### src/rtl/sync_edge_filter_if.sv
// rtl/sync_edge_filter_if.sv - data/edge-pulse bundle for sync_edge_filter
interface sync_edge_filter_if #(
    parameter int WIDTH = 1
);
    logic [WIDTH-1:0] data_i;
    logic [WIDTH-1:0] data_o;
    logic [WIDTH-1:0] rise_o;
    logic [WIDTH-1:0] fall_o;

    modport master (
        output data_i,
        input  data_o,
        input  rise_o,
        input  fall_o
    );

    modport slave (
        input  data_i,
        output data_o,
        output rise_o,
        output fall_o
    );
endinterface

### src/rtl/sync_edge_filter.sv
// rtl/sync_edge_filter.sv - multi-channel synchronizer with edge pulses; optional glitch filter under SYNC_FILTER_EN
module sync_edge_filter #(
    parameter int WIDTH         = 1,
    parameter int STAGES        = 2,
    parameter int RESET_STATE   = 0,
    parameter int FILTER_CYCLES = 4
) (
    input  logic                 clk,
    input  logic                 reset,
    sync_edge_filter_if.slave    bus
);

    localparam logic RST_BIT = RESET_STATE[0];
    localparam logic [WIDTH-1:0] RST_VEC = {WIDTH{RST_BIT}};

    // Elaboration-time parameter sanity.
    generate
        if (STAGES < 2) begin : g_bad_stages
            $error("sync_edge_filter: STAGES must be >= 2");
        end
`ifdef SYNC_FILTER_EN
        if (FILTER_CYCLES < 1) begin : g_bad_filter
            $error("sync_edge_filter: FILTER_CYCLES must be >= 1");
        end
`endif
    endgenerate

    logic [WIDTH-1:0] sync_q [STAGES];
    logic [WIDTH-1:0] s;
    logic [WIDTH-1:0] data_q;
    logic [WIDTH-1:0] data_d;
    logic [WIDTH-1:0] rise_q;
    logic [WIDTH-1:0] rise_d;
    logic [WIDTH-1:0] fall_q;
    logic [WIDTH-1:0] fall_d;

    assign s = sync_q[STAGES-1];

    // Synchronizer chain; reset flushes every stage so in-flight changes are dropped.
    always_ff @(posedge clk) begin
        if (!reset) begin
            for (int k = 0; k < STAGES; k++) begin
                sync_q[k] <= RST_VEC;
            end
        end else begin
            sync_q[0] <= bus.data_i;
            for (int k = 1; k < STAGES; k++) begin
                sync_q[k] <= sync_q[k-1];
            end
        end
    end

`ifdef SYNC_FILTER_EN
    localparam int CNT_W = $clog2(FILTER_CYCLES + 1);
    localparam logic [CNT_W-1:0] CNT_LAST = CNT_W'(FILTER_CYCLES - 1);

    logic [CNT_W-1:0] cnt_q [WIDTH];
    logic [CNT_W-1:0] cnt_d [WIDTH];

    // Per-channel stability counter: a change is accepted only after
    // FILTER_CYCLES consecutive samples disagree with the current output.
    always_comb begin
        data_d = data_q;
        for (int n = 0; n < WIDTH; n++) begin
            cnt_d[n] = '0;
            if (s[n] == data_q[n]) begin
                cnt_d[n] = '0;
            end else if (cnt_q[n] == CNT_LAST) begin
                data_d[n] = s[n];
                cnt_d[n]  = '0;
            end else begin
                cnt_d[n] = cnt_q[n] + 1'b1;
            end
        end
    end

    // Filter counter registers.
    always_ff @(posedge clk) begin
        if (!reset) begin
            for (int n = 0; n < WIDTH; n++) begin
                cnt_q[n] <= '0;
            end
        end else begin
            for (int n = 0; n < WIDTH; n++) begin
                cnt_q[n] <= cnt_d[n];
            end
        end
    end
`else
    // Unfiltered: output simply tracks the last synchronizer stage.
    always_comb begin
        data_d = s;
    end
`endif

    // Edge detect against the current registered level so pulses align with data_o.
    always_comb begin
        rise_d = ~data_q &  data_d;
        fall_d =  data_q & ~data_d;
    end

    // Output level and pulse registers; reset forces quiet pulses and the reset level.
    always_ff @(posedge clk) begin
        if (!reset) begin
            data_q <= RST_VEC;
            rise_q <= '0;
            fall_q <= '0;
        end else begin
            data_q <= data_d;
            rise_q <= rise_d;
            fall_q <= fall_d;
        end
    end

    assign bus.data_o = data_q;
    assign bus.rise_o = rise_q;
    assign bus.fall_o = fall_q;

endmodule

### src/flat_wrapper.sv
// flat-port wrapper written by rule: the top's interface ports become plain ports
module sync_edge_filter_flat 
#(
    parameter int WIDTH         = 1,
    parameter int STAGES        = 2,
    parameter int RESET_STATE   = 0,
    parameter int FILTER_CYCLES = 4
)
  (clk, reset, bus_data_i, bus_data_o, bus_rise_o, bus_fall_o);
  sync_edge_filter_if #(.WIDTH(WIDTH)) bus_i ();
  input  logic clk;
  input  logic reset;
  input wire logic [$bits(bus_i.data_i)-1:0] bus_data_i;
  output wire logic [$bits(bus_i.data_o)-1:0] bus_data_o;
  output wire logic [$bits(bus_i.rise_o)-1:0] bus_rise_o;
  output wire logic [$bits(bus_i.fall_o)-1:0] bus_fall_o;
  assign bus_i.data_i = bus_data_i;
  assign bus_data_o = bus_i.data_o;
  assign bus_rise_o = bus_i.rise_o;
  assign bus_fall_o = bus_i.fall_o;
  sync_edge_filter #(.WIDTH(WIDTH), .STAGES(STAGES), .RESET_STATE(RESET_STATE), .FILTER_CYCLES(FILTER_CYCLES)) u_core (.clk(clk), .reset(reset), .bus(bus_i));
endmodule
### config.mk
export PLATFORM = ihp-sg13g2
export DESIGN_NAME = sync_edge_filter_flat
export DESIGN_NICKNAME = d
export VERILOG_FILES = /design/src/rtl/sync_edge_filter_if.sv /design/src/rtl/sync_edge_filter.sv /design/src/flat_wrapper.sv
export SDC_FILE = /design/constraint.sdc
export NUM_CORES = 1
export LEC_CHECK = 0
export ABC_AREA = 1
export BUFFER_PORTS_ARGS = -buffer_cell sg13g2_buf_4
export CELL_PAD_IN_SITES_DETAIL_PLACEMENT = 0
export CELL_PAD_IN_SITES_GLOBAL_PLACEMENT = 2
export CORE_AREA = 18 18 81 84
export DETAILED_ROUTE_END_ITERATION = 6
export DIE_AREA = 0 0 99 102
export GPL_TIMING_DRIVEN = 1
export PLACE_DENSITY = 0.3
export SLEW_MARGIN = 20
export SYNTH_ARGS = -nofsm -noshare
export SYNTH_HDL_FRONTEND = slang
export SYNTH_SLANG_ARGS = --single-unit
export TNS_END_PERCENT = 10
### constraint.sdc
create_clock -name clk -period 0.8 [get_ports clk]
set_input_delay 0.16 -clock clk [delete_from_list [all_inputs] [get_ports clk]]
set_output_delay 0.16 -clock clk [all_outputs]
set_load 0.01 [all_outputs]
# Word level (Yosys, flattened, before mapping)
# Memory sizes are Yosys's and may differ from the RTL's.
# Cells that the tools add are included.
# word_totals
memories	1
reg_bits	3
out_inout_bits	3
mem_bits_rw	2
in_bits	3
elab_cells	14
# op_classes
bitwise_logic	6
n_mux	4
# memory_table
name	depth	width	rd	rd_ports_with_merged_regs	write_ports	line	text
u_core.sync_q	2	1	2	0	2	sync_edge_filter.sv:28	logic [WIDTH-1:0] sync_q [STAGES];
# op_table
operator	n
$mux W1	4
$and A1 B1 Y1	2
$not A1 Y1	2
$or A1 B1 Y1	2

# Longest topological paths before layout
# depth
word_depth	2
ltp_mapped	2
mapped_depth_nobuf	2

# Worst setup path before layout
# OpenSTA, ideal clock, no wires.
# synth_timing
path_kind	reg2reg
startpoint	register u_core.data_q (netlist: u_core.bus.data_o)
endpoint	register u_core.rise_q (netlist: u_core.bus.rise_o)
setup_time_ns	0.118
required_ns	0.682
setup_slack_ns	0.364
arrival_ns	0.318
period_less_slack_ns	0.436
path_stages_with_launch	3
cell_sequence	dfrbpq_1 -> inv_2 -> nor2b_2
# synth_via
elab_chain_cells	2
# synth_rtl
element	line	text
from (decl)	sync_edge_filter.sv:30	logic [WIDTH-1:0] data_q;
from (signal assigned)	sync_edge_filter.sv:109	data_q <= data_d;
$not A1 Y1	sync_edge_filter.sv:98	rise_d = ~data_q & data_d;
$and A1 B1 Y1	sync_edge_filter.sv:98	
to (signal assigned)	sync_edge_filter.sv:110	rise_q <= rise_d;
to (decl)	sync_edge_filter.sv:32	logic [WIDTH-1:0] rise_q;
# No other way between the ends.
# A chain may end at the register's enable or synchronous reset.

# Final worst setup path
# layout_timing
startpoint	register u_core.data_q (netlist: u_core.bus.data_o)
endpoint	output bus_data_o
# layout_lines
element	line	text
to (decl)	flat_wrapper.sv:14	output wire logic [$bits(bus_i.data_o)-1:0] bus_data_o;
# No word-level cell between the ends.

==> flow_metrics.env <==
export IMPL_timing_max_transition_violations_final=0
export IMPL_ff2ff_setup_slack_ns=0.36
export IMPL_tns_ns=0
export IMPL_effective_utilization_at_floorplan=0.0860
export IMPL_grt_antenna_before_repair=0
export IMPL_tritoncts="done"
export IMPL_finalSetupViolCount=0
export IMPL_timing_critical_path_from_type="register"
export IMPL_dr_first_iter_drc_count=0
export IMPL_max_fanout_violation_count=0
export IMPL_timing_setup_critical_path_class="reg -> out"
export IMPL_post_drt_wl_per_cell_microns=15.9
export IMPL_grt_pass1_vias=108
export IMPL_placed_cell_area_sq_um=446
export IMPL_slew_limit_headroom=0.969
export IMPL_worst_endpoint_required_ns=0.64
export IMPL_total_power_mw=0.508
export IMPL_cts_made_buffers=3
export IMPL_final_layout_size_suffix_gt1_frac=0.467
export IMPL_dr_total_vias=105
export IMPL_worst_slack_after_detailed_placement_ns=0.328
export IMPL_count_of_inserted_tapcells=0
export IMPL_critical_path_slowest_cell="sg13g2_dfrbpq_1"
export IMPL_detail_route_vias_per_cell=3.50
export IMPL_synth_largest_area_cell="sg13g2_dfrbpq_1"
export IMPL_final_util=0.119
export IMPL_crit_fanout=3
export IMPL_final_critical_path_setup_slack_ns=0.172
export IMPL_placeableCoreArea_sq_um=4010
export IMPL_run_status="finished, final reports clean"
export IMPL_ioPinCount=6
export IMPL_rsz_0062_raised_after_global_routing="no"
export IMPL_placement_io_buffers=5
export IMPL_maxCapViolations=0
export IMPL_syn_to_final_growth_pct=38.9
export IMPL_worst_pin_slew_ns=0.0782
export IMPL_top_layer_used="Metal3"
export IMPL_finalWirelength_microns=477
export IMPL_synth_yosys_seq_area_share=0.711
export IMPL_mappedNetlistArea_sq_um=345
export IMPL_post_synth_xor_area_fraction=0
export IMPL_wire_length_of_the_first_global_routing_pass_microns=655
export IMPL_period_needed_ns=0.628
export IMPL_pin_count_of_the_biggest_net_entering_global_routing=5
export IMPL_wl_metal2_microns=215
export IMPL_floorplan_rows=17
export IMPL_compound_cell_area_share_of_the_yosys_netlist=0
export IMPL_timing_fmax_mhz=1590
export IMPL_dieWidth_microns=99
export IMPL_fin_crit_sh=0.785
export IMPL_post_cts_setup_driven_buffer_insertion_count=0
export IMPL_yosys_area_share_simple=0.179
export IMPL_total_leakage_power_nw=221
export IMPL_hold_buffers=0
export IMPL_worst_ir_drop_vdd_v=0.00212
export IMPL_design_die_area_sq_um=10100
export IMPL_num_antenna_cells=0
export IMPL_metal4_length_microns=0
export IMPL_critical_path_endpoint_type="output port"
export IMPL_insertion_delay_ns=0.14
export IMPL_gp_routability_congestion=0.452
export IMPL_crit_path_max_incr_delay_ns=0.21
export IMPL_hold_viol_final=0
export IMPL_fillCellCount=308
export IMPL_post_route_cell_area_sq_um=479
export IMPL_clk_root_buffer_cell="sg13g2_buf_2"
export IMPL_global_route_usage_total=0.00855
export IMPL_synth_comb_area_leader="simple AND/OR/NAND/NOR gates"
export IMPL_data_arrival_time_of_the_critical_path_ns=0.47
export IMPL_smallest_hold_slack_ns=0.160
export IMPL_detailedRoute_firstPassIterationCount=1
export IMPL_cts_path_max_buffers=2
export IMPL_synth_cell_types=7
export IMPL_worst_path_cell_chain="buf_4"
export IMPL_worst_setup_skew_after_layout_ns=0.00349
export IMPL_finish_cell_count_without_fillers=30
export IMPL_cts_sinks=5
export IMPL_grt_remaining_overflow=0
export IMPL_nNetsFinal=34
export IMPL_cp_buffers_inverters=1
export IMPL_synthMuxAreaShare=0
export IMPL_postSynthRegisterBits=5
export IMPL_syn_area_per_cell_sq_um=20.3
export IMPL_cts_max_level=1
export IMPL_synth_yosys_warnings=1
export IMPL_dieHeight_microns=102
export IMPL_p_per_area_nw_per_um2=1060
export IMPL_cts_resized=0
export IMPL_drt_drc_violations_left=0
export IMPL_wl_metal3_microns=261
export IMPL_cp_top_family="flip-flops"
export IMPL_synthDominantCellAreaShare=0.711
export IMPL_placed_cells=26
export IMPL_worstHoldPathType="in -> reg"
export IMPL_postSynthCellCount=17
export IMPL_antenna_violating_nets_post_route=0
export IMPL_ys_top_cells_by_area="sg13g2_dfrbpq_1, sg13g2_nor2b_2, sg13g2_nand2_2"
export IMPL_clk_pin_slew_worst_paths_ns=0.04
-- worst paths after layout --
| path | cells after the start | start | end |
|---|---|---|---|
| min | 3 | bus_data_i | u_core.sync_q[0][0] |
| min reg2reg | 2 | u_core.sync_q[0][0] | u_core.sync_q[0][1] |
| max | 1 | u_core.bus.data_o | bus_data_o |
| max reg2reg | 2 | u_core.bus.data_o | u_core.bus.fall_o |
-- metal layers --
layer	vias to the layer above	global-route usage
Metal5	-	0
Metal4	0	0
Metal3	0	0.0190
Metal2	35	0.0146
Metal1	70	-
-- layout make-up --
class	count	area, sq um	share of cell area
Clock buffer	3	27.2	0.0568
Clock inverter	1	5.44	0.0114
Inverter	5	30.8	0.0644
Multi-Input combinational cell	6	61.7	0.129
Sequential cell	5	245	0.511
Tie cell	5	36.3	0.0758
Timing Repair Buffer	5	72.6	0.152
-- cells by family (layout without fill, tap and decap cells) --
group | count (synthesis) | count (layout)
buffers and inverters | 5 | 14
flip-flops | 5 | 5
other | 1 | 5
AND/OR/NAND/NOR | 6 | 6
-- report_power, final --
group	internal, mW	switching, mW
logic	0.0119	0.00856
registers	0.346	0.00230
clock network	0.0772	0.0614
-- state kept, by name, summed over array words and instances, names as in the netlist --
| signal | flops |
|---|---|
| u_core.sync_q | 2 |
| u_core.bus.data_o | 1 |
| u_core.bus.fall_o | 1 |
| u_core.bus.rise_o | 1 |
-- cells in the final DEF (no fill, tap or decap) --
cell	synthesis	routed
sg13g2_inv_1	3	4
sg13g2_nand2_2	2	2
sg13g2_inv_2	2	2
sg13g2_tiehi	1	5
sg13g2_dfrbpq_1	5	5
sg13g2_buf_2	0	3
sg13g2_buf_4	0	5
sg13g2_nand2_1	2	2
sg13g2_nor2b_2	2	2
-- synthesized netlist by cell type --
library cell / count
sg13g2_nand2_1: 2
sg13g2_dfrbpq_1: 5
sg13g2_nand2_2: 2
sg13g2_inv_2: 2
sg13g2_inv_1: 3
sg13g2_nor2b_2: 2
sg13g2_tiehi: 1
Power figures use the tool's default switching activity.
